## src/rtl/piso_shift_register_param.sv

```systemverilog
// Parameterised parallel-in/serial-out shift register with a load handshake,
// per-frame length, selectable bit order, shift enable and gapless back-to-back frames.
module piso_shift_register_param #(
    parameter int   WIDTH      = 32,
    parameter logic FILL_BIT   = 1'b0,
    parameter logic IDLE_LEVEL = 1'b0,
    localparam int  LEN_W      = $clog2(WIDTH + 1)
) (
    input  logic             Clk_In,
    input  logic             Reset_In,
    input  logic             Load_Valid_In,
    output logic             Load_Ready_Out,
    input  logic [WIDTH-1:0] Parallel_Data_In,
    input  logic [LEN_W-1:0] Length_In,
    input  logic             Msb_First_In,
    input  logic             Shift_En_In,
    output logic             Serial_Data_Out,
    output logic             Serial_Valid_Out,
    output logic             Busy_Out,
    output logic             Frame_Done_Out,
    output logic [WIDTH-1:0] Shift_Register_Out
);

    typedef enum logic [0:0] {
        ST_IDLE  = 1'b0,
        ST_SHIFT = 1'b1
    } state_t;

    state_t           state_r;
    logic [WIDTH-1:0] shift_r;
    logic [LEN_W-1:0] count_r;
    logic             msb_first_r;
    logic             frame_done_r;

    logic             in_shift_s;
    logic             last_bit_s;
    logic             ready_s;
    logic             load_s;
    logic [LEN_W-1:0] eff_len_s;

    // A zero or oversized length request means a full-width frame.
    function automatic logic [LEN_W-1:0] effective_length(input logic [LEN_W-1:0] len);
        if ((len == {LEN_W{1'b0}}) || (len > LEN_W'(WIDTH))) begin
            return LEN_W'(WIDTH);
        end else begin
            return len;
        end
    endfunction

    assign in_shift_s = (state_r == ST_SHIFT);
    assign last_bit_s = in_shift_s && (count_r == LEN_W'(1)) && Shift_En_In;
    // Accepting a word on the last-bit cycle is what makes frames gapless.
    assign ready_s    = (!in_shift_s) || last_bit_s;
    assign load_s     = Load_Valid_In && ready_s;
    assign eff_len_s  = effective_length(Length_In);

    // Frame state machine: load, shift, count down and flag frame completion.
    always_ff @(posedge Clk_In or posedge Reset_In) begin
        if (Reset_In) begin
            state_r      <= ST_IDLE;
            shift_r      <= {WIDTH{1'b0}};
            count_r      <= {LEN_W{1'b0}};
            msb_first_r  <= 1'b0;
            frame_done_r <= 1'b0;
        end else begin
            frame_done_r <= last_bit_s;
            if (load_s) begin
                shift_r     <= Parallel_Data_In;
                count_r     <= eff_len_s;
                msb_first_r <= Msb_First_In;
                state_r     <= ST_SHIFT;
            end else if (in_shift_s && Shift_En_In) begin
                if (msb_first_r) begin
                    shift_r <= {shift_r[WIDTH-2:0], FILL_BIT};
                end else begin
                    shift_r <= {FILL_BIT, shift_r[WIDTH-1:1]};
                end
                count_r <= count_r - LEN_W'(1);
                if (count_r == LEN_W'(1)) begin
                    state_r <= ST_IDLE;
                end else begin
                    state_r <= ST_SHIFT;
                end
            end else begin
                state_r <= state_r;
            end
        end
    end

    assign Load_Ready_Out     = ready_s;
    assign Serial_Data_Out    = in_shift_s ? (msb_first_r ? shift_r[WIDTH-1] : shift_r[0]) : IDLE_LEVEL;
    assign Serial_Valid_Out   = in_shift_s;
    assign Busy_Out           = in_shift_s;
    assign Frame_Done_Out     = frame_done_r;
    assign Shift_Register_Out = shift_r;

endmodule

```

## config.mk

```make
export PLATFORM = ihp-sg13g2
export DESIGN_NAME = piso_shift_register_param
export DESIGN_NICKNAME = d
export VERILOG_FILES = /design/src/rtl/piso_shift_register_param.sv
export SDC_FILE = /design/constraint.sdc
export NUM_CORES = 1
export LEC_CHECK = 0
export BUFFER_PORTS_ARGS = -buffer_cell sg13g2_buf_4
export CORE_ASPECT_RATIO = 1.75
export CORE_MARGIN = 20
export CORE_UTILIZATION = 51
export DETAILED_ROUTE_END_ITERATION = 10
export GPL_TIMING_DRIVEN = 0
export HOLD_SLACK_MARGIN = 0.15
export PLACE_DENSITY = 0.76
export SLEW_MARGIN = 30
export SYNTH_ARGS = -nofsm -noshare
export SYNTH_HDL_FRONTEND = slang
export SYNTH_SLANG_ARGS = --single-unit
```

## constraint.sdc

```tcl
create_clock -name Clk_In -period 1.3 [get_ports Clk_In]
set_input_delay 0.195 -clock Clk_In [delete_from_list [all_inputs] [get_ports Clk_In]]
set_output_delay 0.195 -clock Clk_In [all_outputs]
set_load 0.01 [all_outputs]
```

### Yosys cells after proc, flatten, opt, wreduce, memory -nomap -nowiden

Cells that the tools add are included.

| operators by class | value |
|---|---|
| $add $sub $neg | 1 |
| magnitude comparators | 1 |
| equality and inequality tests | 1 |
| mux-type cells | 11 |
| reductions and logical operators | 9 |

Operators by type and width:

| operator | count |
|---|---|
| $mux 32 | 3 |
| $mux 6 | 3 |
| $eq 6x1->1 const B | 1 |
| $gt 6x6->1 const B | 1 |
| $logic_not 6->1 | 1 |
| $sub 6x1->6 const B | 1 |
| $mux 1 | 5 |
| $logic_and 1x1->1 | 4 |
| $logic_or 1x1->1 | 2 |
| $reduce_bool 2->1 | 1 |
| $logic_not 1->1 | 1 |

| word-level totals | value |
|---|---|
| flip-flop bits (word level) | 41 |
| output and inout port bits | 37 |

### Logic depth before layout (Yosys ltp)

Gate-level depths: netlist of run 1.

| logic depth | value |
|---|---|
| word-level depth | 6 |
| gate-level depth with buffers | 7 |
| depth with buffers taken out | 4 |

### Least setup slack after synthesis of run 1

Ideal clock, no wire load.

| path | value |
|---|---|
| kind | register to register |
| from | reg count_r[1] |
| to | reg shift_r[10], in the netlist Shift_Register_Out[10] |
| data arrival time | 0.942 ns |
| path slack | 0.220 ns |
| cell stages (with the launch flop) | 7 |
| buffers on the path | 2 |
| path through | dfrbpq_1 > buf_8 > or2_2 > nor4_2 > nor2_2 > buf_8 > a221oi_1 |

| on the way | value |
|---|---|
| cells in the longest elaborated chain, start to end | 6 |
| elaborated cells on any way between the ends | 7 |
| classes of those cells | eq/ne: 1; mux: 1; reduce/logical: 5 |

RTL lines:

| item | line | text |
|---|---|---|
| start, declared | 31 | `logic [LEN_W-1:0] count_r;` |
| start signal, assigned | 62 | `count_r <= {LEN_W{1'b0}};` |
| start signal, assigned | 69 | `count_r <= eff_len_s;` |
| start signal, assigned | 78 | `count_r <= count_r - LEN_W'(1);` |
| $eq 6x1->1 (*) | 51 | `assign last_bit_s = in_shift_s && (count_r == LEN_W'(1)) && Shift_En_In;` |
| $logic_and 1x1->1 (*) (2 in series) | 51 |  |
| $logic_or 1x1->1 (*) | 53 | `assign ready_s = (!in_shift_s) \|\| last_bit_s;` |
| $logic_and 1x1->1 (*) | 54 | `assign load_s = Load_Valid_In && ready_s;` |
| $mux 32 or $reduce_bool 2->1 (tied branches) | n/a |  |
| end signal, assigned | 61 | `shift_r <= {WIDTH{1'b0}};` |
| end signal, assigned | 68 | `shift_r <= Parallel_Data_In;` |
| end signal, assigned | 74 | `shift_r <= {shift_r[WIDTH-2:0], FILL_BIT};` |
| end, declared | 30 | `logic [WIDTH-1:0] shift_r;` |

Mark *: on every way between the ends. The rest lies on a longest branch, timed or not.
A chain may end at the register's enable or synchronous reset.

### Worst setup path after layout of run 1

| path | value |
|---|---|
| from | reg count_r[1] |
| to | reg shift_r[8], in the netlist Shift_Register_Out[8] |

Same word-level chain as after synthesis.

==> run_results.csv, run 1 <==
group,metric,value,unit
sta,relSlewSlack,89.1,%
sta,fmax,780,MHz
clock_tree,clk_pin_slew,0.05,ns
synthesis,netlist_instances,300,
sta,final_max_slew_viol_count,0,
min_path,worstHoldPathType,"input pin to flop",
drt,detail-route-antenna-nets,0,
grt,grt-ovfl-total,0,
sta,clock_skew,0.00381,ns
sta,min_period_over_period,98.6,%
sta,fanout_violations,0,
critical_path,cp_max_fo,8,
synthesis,synth_area,4730,sq um
clock_tree,insertion_delay,0.23,ns
drt,drc,0,
synthesis,ys_ff_latch,41,
clock_tree,root_buffer,"buf_4",
clock_tree,cts.sinks,41,
critical_path,end_kind,"flop",
drt,dr_wl_metal4,1.12,mm
grt,antenna_found_initial,0,
floorplan,die_width,113,um
floorplan,initial_core_util,52.3,%
finish,finalNetCount,507,
placed_design,place_congestion,0.489,
synthesis,syn_avg_cell_area,15.8,sq um
power_and_ir_drop,powerDensity,813,nW/um^2
floorplan,die_area,18900,sq um
drt,metal3_length,4.90,mm
finish,drive_gt1_share,30.7,%
drt,initialDrtViolationCount,298,
drt,wl_metal2,7.91,mm
critical_path,r2r-start,"count_r[1]",
sta,worst_pin_slew,0.274,ns
floorplan,tap_cells,0,
power_and_ir_drop,power.total,5.79,mW
synthesis,ys_warn_count,1,
finish,diodes,0,
finish,fillers,375,
critical_path,crit_required,1.39,ns
synthesis,ys_seq_area_share,42.4,%
sta,setup_viol,0,
min_path,hp-start,"Parallel_Data_In[0]",
clock_tree,cts_tree,"done",
sta,hold_viol_final,0,
floorplan,core,9040,sq um
grt,grtUsageTotal,10.2,%
synthesis,synth_cell_types,33,
clock_tree,cts-buffers-inserted,9,
drt,vias,3155,
sta,period_minus_slack,1.28,ns
floorplan,fp.dieH,167,um
flow_run,max_cap_violations,0,
power_and_ir_drop,peakVddDrop,6.66,mV
grt,grt_pass1_wl,21.1,mm
placed_design,dp_hpwl,10.1,mm
finish,layout.cells.non_filler,469,
synthesis,synth_nets,343,
critical_path,crit_type,"flop to flop",
clock_tree,htree_levels,3,
power_and_ir_drop,leakage,186,nW
critical_path,cp-startpoint,"count_r[1]",
finish,syn_to_final_growth,50.6,%
status,status,"completed",
grt,grt_pass1_vias,2981,
critical_path,start_kind,"flop",
floorplan,num_rows,33,
grt,grt_max_degree,9,
drt,drt_pre_antenna_iters,5,
placed_design,portBuffers,79,
critical_path,crit_arrival,1.37,ns
floorplan,ios,80,
clock_tree,clk_path_buf_depth,2,
drt,wirelength,13.9,mm
drt,via_per_inst,6.73,
placed_design,place_inst,416,
drt,avgRoutedWirePerCell,29.7,um
worst paths after layout:
path / to / slack (ns) / cells past startpoint
setup / recovery: Shift_Register_Out[8] / 0.02 / 8
hold / removal: Shift_Register_Out[0] / 0.17 / 3
setup reg to reg: Shift_Register_Out[8] / 0.02 / 8
hold reg to reg: Shift_Register_Out[22] / 0.34 / 2
max in group asynchronous: Shift_Register_Out[18] / 0.46 / 5
min in group asynchronous: Shift_Register_Out[21] / 0.44 / 4
report_power, final:
| group | switching [mW] | internal (mW) | total [mW] |
|---|---|---|---|
| Sequential | 0.337 | 2.47 | 2.80 |
| Combinational | 1.10 | 1.29 | 2.39 |
| Clock | 0.327 | 0.271 | 0.598 |
what timing repair did:
action                     CTS  global route
setup endpoints to repair   38            28
hold endpoints to repair    33             0
pin swaps                    5             6
resized for setup           40            18
hold buffers                33             0
setup buffers                3             4
layout by cell type, fill, tap and decap left out, drive strengths merged:
cell type / count
or4: 1
or2: 3
buf: 150
nand2: 7
dlygate4sd2: 6
and2: 6
nand3b: 1
o21ai: 6
mux2: 3
inv: 40
or3: 2
dlygate4sd3: 33
and4: 1
dfrbpq: 41
nand3: 4
nand4: 3
nor4: 6
a21oi: 31
nor3: 4
dlygate4sd1: 4
a22oi: 3
nor2: 35
nand2b: 12
nor2b: 5
a221oi: 62
synth_stat cells, drive strengths merged:
cell	number	area share (%)
dfrbpq	41	42
inv	33	3.8
nand2b	12	2.4
a221oi	62	19
o21ai	6	1.2
buf	21	5.7
dlygate4sd2	6	1.8
nor2b	5	0.96
nor3	4	0.77
or3	2	0.58
a21oi	31	5.9
and4	1	0.31
nand4	3	0.69
nor4	6	1.6
nand3b	1	0.27
nand2	7	1.2
and2	6	1.2
or2	3	0.61
mux2	3	1.2
nor2	35	5.4
nand3	4	0.77
a22oi	3	0.69
or4	1	0.35
dlygate4sd1	4	1.2
cell type report:
| type | instances | area (sq um) | area share, % |
|---|---|---|---|
| flip-flops and latches | 41 | 2010 | 28.3 |
| plain buffers | 28 | 383 | 5.37 |
| clock buffers | 9 | 131 | 1.83 |
| inverters | 33 | 180 | 2.52 |
| multi-input cells | 195 | 2190 | 30.7 |
| clock inverters | 7 | 38.1 | 0.535 |
| repair buffers | 156 | 2190 | 30.8 |
cells by family (layout without fill, tap and decap cells):
group / Yosys count / after routing / synth area share [%]
multiplexers: 3 / 3 / 1.15
AO/OA/AOI/OAI: 102 / 102 / 26.8
buffers and inverters: 64 / 233 / 12.5
AND/OR/NAND/NOR: 90 / 90 / 17.1
flip-flops: 41 / 41 / 42.4
flip-flops by register name (all words and copies together), names as in the netlist:
register and count:
msb_first_r 1, Frame_Done_Out 1, Busy_Out 1, Shift_Register_Out 32, count_r 6
stage by stage:
step,setup slack [ns],TNS (ns),utilization [%],hold slack (ns),area (sq um)
after floorplan,0.183,0,-,0.292,4730
after global placement,-0.216,-8.71,65.0,0.323,5880
after detailed placement,-0.269,-6.46,68.0,0.326,6150
after CTS,0.0000611,0,77.7,0.155,7020
after global routing,-0.0261,-0.0304,78.8,0.155,7130
final,0.0180,0,78.8,0.169,7130
metal layers:
metal / vias to the layer above / track usage (%) / part of all wire [%]
Metal1: 1487 / - / -
Metal2: 1467 / 31.2 / 57
Metal3: 197 / 11.7 / 35
Metal4: 4 / 0.276 / 8.0
Metal5: - / 0 / 0.12
worst max-delay path: stages (launching register included):
cell	delay, ns
dfrbpq_1	0.20
buf_8	0.09
or2_2	0.14
or4_2	0.25
buf_8	0.10
buf_4	0.08
buf_4	0.09
a21oi_1	0.12
a221oi_1	0.08
(Power assumes the default switching activity.)
==> inputs of run 2 (changes only) <==
==> constraint.sdc (replaced) <==
create_clock -name Clk_In -period 1.3 [get_ports Clk_In]
set_input_delay 0.26 -clock Clk_In [delete_from_list [all_inputs] [get_ports Clk_In]]
set_output_delay 0.26 -clock Clk_In [all_outputs]
set_load 0.01 [all_outputs]
==> run 2 against run 1 <==
Critical path depth down 2; core utilization shrank 4.5 points; wire length decreased by 4.5%; highest routed layer unchanged; clock-buffer cell count did not move; clock power is essentially flat; first-iteration DRC count down 4.4%; via count shrank 4.8%; setup slack better by 0.045 ns; hold slack gained 0.016 ns; critical path type unchanged; die area stayed put; power is 1.7% higher.
==> run_results.csv, run 2 (synthesized netlist as in run 1, its figures left out) <==
group,metric,value,unit
critical_path,cp_max_fo,8,
flow_run,max_cap_violations,0,
critical_path,crit_required,1.40,ns
sta,setup_viol,0,
power_and_ir_drop,switching_power,1.77,mW
power_and_ir_drop,leakage,199,nW
power_and_ir_drop,swShare,30.1,%
sta,hold_viol_final,0,
placed_design,dp_hpwl,10.1,mm
drt,vias,3002,
clock_tree,insertion_delay,0.23,ns
grt,grtUsageTotal,9.72,%
grt,busiest_layer,"Metal2",
clock_tree,postCtsHoldBufs,0,
drt,via_per_inst,6.75,
grt,gr-usage-metal4,0.678,%
critical_path,crit_chain,"nand2_2 > buf_2 > dlygate4sd2_1 > buf_2 > a221oi_1 > a221oi_1",
drt,drc,0,
clock_tree,cts-buffers-inserted,9,
critical_path,critPathMaxStageDelay,0.26,ns
finish,diodes,0,
sta,relSlewSlack,89.5,%
sta,min_period_over_period,95.2,%
grt,grt_use_metal2,29.4,%
sta,fmax,808,MHz
grt,grt_max_degree,9,
power_and_ir_drop,seq_power_share,47.7,%
floorplan,core,9040,sq um
placed_design,place_congestion,0.489,
floorplan,ios,80,
power_and_ir_drop,clockPowerShare,10.1,%
sta,finalSetupTns,0,ns
power_and_ir_drop,peakVddDrop,8.37,mV
clock_tree,cts.sinks,41,
power_and_ir_drop,powerDensity,876,nW/um^2
status,status,"completed",
drt,wirelength,13.3,mm
sta,period_minus_slack,1.24,ns
drt,detail-route-antenna-nets,0,
clock_tree,htree_levels,3,
grt,grtUsagemetal3,11.1,%
power_and_ir_drop,p_int,4.12,mW
sta,worst_pin_slew,0.264,ns
critical_path,start_kind,"flop",
floorplan,initial_core_util,52.3,%
grt,grt_pass1_vias,2845,
clock_tree,clk_pin_slew,0.05,ns
critical_path,cp_slowest_cell,"dlygate4sd2_1",
grt,grt-ovfl-total,0,
drt,avgRoutedWirePerCell,29.9,um
drt,drt_pre_antenna_iters,4,
clock_tree,root_buffer,"buf_4",
finish,drive_gt1_share,33.9,%
grt,grt_pass1_wl,20.0,mm
grt,antenna_found_initial,0,
finish,layout_commonest_cell,"buf_4",
power_and_ir_drop,power.total,5.89,mW
floorplan,fp.dieH,167,um
clock_tree,cts_tree,"done",
finish,final_cell_mix,"99 x buf_4, 62 x a221oi_1, 40 x inv_1",
placed_design,portBuffers,79,
power_and_ir_drop,power_frac_comb,42.2,%
floorplan,tap_cells,0,
finish,finalNetCount,483,
floorplan,die_width,113,um
sta,clock_skew,0.00436,ns
critical_path,crit_family,"buffers and inverters",
critical_path,cp_num_buf_inv,3,
critical_path,end_kind,"flop",
finish,largest_reg_flops,32,
floorplan,die_area,18900,sq um
drt,initialDrtViolationCount,285,
critical_path,crit_type,"flop to flop",
sta,fanout_violations,0,
clock_tree,clk_path_buf_depth,2,
finish,syn_to_final_growth,42.0,%
min_path,worstHoldPathType,"input pin to flop",
critical_path,crit_arrival,1.34,ns
sta,final_max_slew_viol_count,0,
floorplan,num_rows,33,
[run 2: changes by cell type in the layout (fill, tap and decap cells not counted), sizes merged]
cell and change:
buf +9, dlygate4sd3 -33
[run 2: final timing paths]
path	cells after the start	slack, ns	to	startpoint
worst max-delay path	6	0.06	Shift_Register_Out[19]	Busy_Out
max in group asynchronous	5	0.40	Shift_Register_Out[19]	Reset_In
worst min register to register	2	0.34	Shift_Register_Out[22]	Shift_Register_Out[22]
worst max register to register	6	0.06	Shift_Register_Out[19]	Busy_Out
min in group asynchronous	4	0.50	Shift_Register_Out[30]	Reset_In
worst min-delay path	3	0.18	Shift_Register_Out[5]	Parallel_Data_In[5]
[run 2: area by class of cell]
type	count	area, sq um
Buffer	28	414
Clock buffer	9	131
Clock inverter	7	38.1
Fill cell	415	2320
Inverter	33	180
Multi-Input combinational cell	195	2190
Sequential cell	41	2020
Timing Repair Buffer	132	1750
[run 2: power by group through the flow]
stage / Combinational [mW] / Clock [mW] / Sequential, mW
floorplan: 1.08 / 0 / 2.79
global placement: 2.07 / 0 / 2.80
detailed placement: 2.20 / 0 / 2.80
CTS: 2.31 / 0.599 / 2.79
global route: 2.70 / 0.659 / 2.85
finish: 2.49 / 0.596 / 2.81
[run 2: tightest hold or removal path, delay by kind of cell]
family / cells / cell delay, ns
buffers and inverters: 1 / 0.06
AO/OA/AOI/OAI: 2 / 0.06
[run 2: what timing repair did]
action	4_1_cts	5_1_grt
endpoints found under the setup margin	38	29
pin swaps	5	8
resized for setup	40	26
endpoints found under the hold margin	0	0
setup buffers	3	13
[run 2: stage by stage]
stage	area (sq um)	utilization [%]	hold WS [ns]	cells	worst slack (ns)
6_report	6720	74.3	0.185	445	0.0630
4_1_cts	6490	71.7	0.180	433	0.0000462
5_1_grt	6720	74.3	0.158	445	-0.0106
2_1_floorplan	4730	-	0.306	300	0.118
3_5_place_dp	6150	68.0	0.326	416	-0.289
3_3_place_gp	5880	65.0	0.323	379	-0.281
[run 2: per-layer routing]
metal / wire length, um / vias up
Metal5: 35 / -
Metal4: 1020 / 6
Metal1: - / 1437
Metal3: 4720 / 184
Metal2: 7550 / 1375
==> inputs of run 3 (changes only) <==
CORE_ASPECT_RATIO = unset   (was 1.75)
==> run 3 against run 2 <==
Clock power is 3.9% lower; critical path depth is 3 higher; wire length is 8.9% lower; via count is 5.1% lower; highest routed layer is now Metal4; hold slack better by 0.0022 ns; register-to-register slack worse by 0.04 ns.
==> run_results.csv, run 3 (synthesized netlist as in run 1, its figures left out) <==
group,metric,value,unit
status,status,"completed",
drt,avgRoutedWirePerCell,27.7,um
clock_tree,cts.sinks,41,
finish,diodes,0,
placed_design,portBuffers,79,
floorplan,tap_cells,0,
critical_path,ff2ff_path_depth,9,
finish,finalNetCount,476,
critical_path,cp_max_fo,8,
floorplan,ios,80,
critical_path,end_kind,"flop",
sta,hold_viol_final,0,
placed_design,place_congestion,0.527,
floorplan,num_rows,24,
critical_path,start_kind,"flop",
drt,wirelength,12.1,mm
min_path,holdPathStages,3,
floorplan,core,8710,sq um
power_and_ir_drop,powerDensity,863,nW/um^2
floorplan,initial_core_util,54.3,%
finish,largest_reg_flops,32,
power_and_ir_drop,peakVddDrop,8.73,mV
floorplan,die_area,18600,sq um
min_path,worstHoldPathType,"input pin to flop",
flow_run,max_cap_violations,0,
finish,drive_gt1_share,32.9,%
clock_tree,cts_tree,"done",
power_and_ir_drop,leakage,188,nW
clock_tree,clk_pin_slew,0.04,ns
grt,grt_pass1_vias,2867,
critical_path,crit_arrival,1.37,ns
clock_tree,clk_path_buf_depth,2,
floorplan,die_width,136,um
drt,detail-route-antenna-nets,0,
drt,initialDrtViolationCount,267,
drt,drc,0,
clock_tree,root_buffer,"buf_4",
sta,finalSetupTns,0,ns
critical_path,crit_chain,"buf_8 > buf_4 > or2_2 > or4_2 > buf_8 > buf_4 > buf_4 > a21oi_1 > a221oi_1",
floorplan,fp.dieH,136,um
critical_path,crit_required,1.40,ns
clock_tree,postCtsHoldBufs,0,
sta,worst_pin_slew,0.252,ns
drt,drt_pre_antenna_iters,4,
finish,layout_commonest_cell,"buf_4",
grt,grt_pass1_wl,18.5,mm
finish,fin_util,75.4,%
sta,rsz0062_at_grt,"yes",
sta,fanout_violations,0,
critical_path,critPathMaxStageDelay,0.23,ns
drt,vias,2848,
sta,min_period_over_period,98.0,%
sta,clock_skew,0.00295,ns
critical_path,crit_top_cell,"buf_4",
drt,via_per_inst,6.50,
clock_tree,insertion_delay,0.23,ns
sta,fmax,785,MHz
sta,period_minus_slack,1.27,ns
critical_path,cp_slowest_cell,"or4_2",
finish,final_cell_mix,"103 x buf_4, 62 x a221oi_1, 40 x inv_1",
grt,antenna_found_initial,0,
clock_tree,cts-buffers-inserted,9,
clock_tree,htree_levels,3,
placed_design,dp_hpwl,9.50,mm
critical_path,crit_type,"flop to flop",
sta,final_max_slew_viol_count,0,
finish,syn_to_final_growth,38.8,%
grt,grtUsageTotal,8.92,%
grt,grt_max_degree,9,
grt,grt-ovfl-total,0,
sta,setup_viol,0,
sta,relSlewSlack,90.0,%
## run 3: cell types whose count changed in the layout (fill, tap and decap cells not counted), sizes merged
cell,previous run,this run
buf,159,152
## run 3: final timing paths
| kind | end | slack, ns | start |
|---|---|---|---|
| max | Shift_Register_Out[19] | 0.03 | count_r[1] |
| min | Shift_Register_Out[11] | 0.19 | Parallel_Data_In[11] |
| max reg2reg | Shift_Register_Out[19] | 0.03 | count_r[1] |
| min reg2reg | Shift_Register_Out[31] | 0.33 | Shift_Register_Out[31] |
| max in group asynchronous | Shift_Register_Out[13] | 0.49 | Reset_In |
| min in group asynchronous | Shift_Register_Out[29] | 0.46 | Reset_In |
## run 3: per-layer routing
layer | track usage (%) | vias up | routed length, um
Metal5 | 0 | - | 0
Metal4 | 0 | 0 | 405
Metal3 | 14.0 | 82 | 5480
Metal2 | 22.7 | 1342 | 6250
Metal1 | - | 1424 | -
## run 3: what timing repair did
item                                    CTS  global route
resized for setup                        32            20
pin swaps                                 3             9
setup buffers                             3             6
endpoints found under the setup margin   37            31
endpoints found under the hold margin     0             0
## run 3: critical path: cells and delay by family, from the launching register on
family	cells	cell delay (ns)
buffers and inverters	5	0.45
AND/OR/NAND/NOR	2	0.37
flip-flops	1	0.19
AO/OA/AOI/OAI	2	0.14
## run 3: area by class of cell
cell class	count	area (sq um)
Multi-Input combinational cell	195	2190
Fill cell	385	2140
Sequential cell	41	2020
Timing Repair Buffer	124	1600
Buffer	29	414
Inverter	33	180
Clock buffer	9	131
Clock inverter	7	38.1
## run 3: metrics by stage
| stage | area, sq um | instances | hold WS (ns) | worst slack [ns] | power [mW] |
|---|---|---|---|---|---|
| final | 6570 | 438 | 0.187 | 0.0266 | 5.67 |
| after global routing | 6570 | 438 | 0.167 | -0.0122 | 5.98 |
| after CTS | 6430 | 432 | 0.179 | 0.00170 | 5.62 |
| after detailed placement | 6140 | 415 | 0.321 | -0.256 | 4.96 |
| after global placement | 5880 | 379 | 0.318 | -0.243 | 4.86 |
| after floorplan | 4730 | 300 | 0.306 | 0.118 | 3.87 |
## run 3: report_power, final
group / internal (mW) / total [mW] / switching (mW)
combinational: 1.26 / 2.31 / 1.05
sequential: 2.47 / 2.79 / 0.316
clock: 0.270 / 0.573 / 0.302
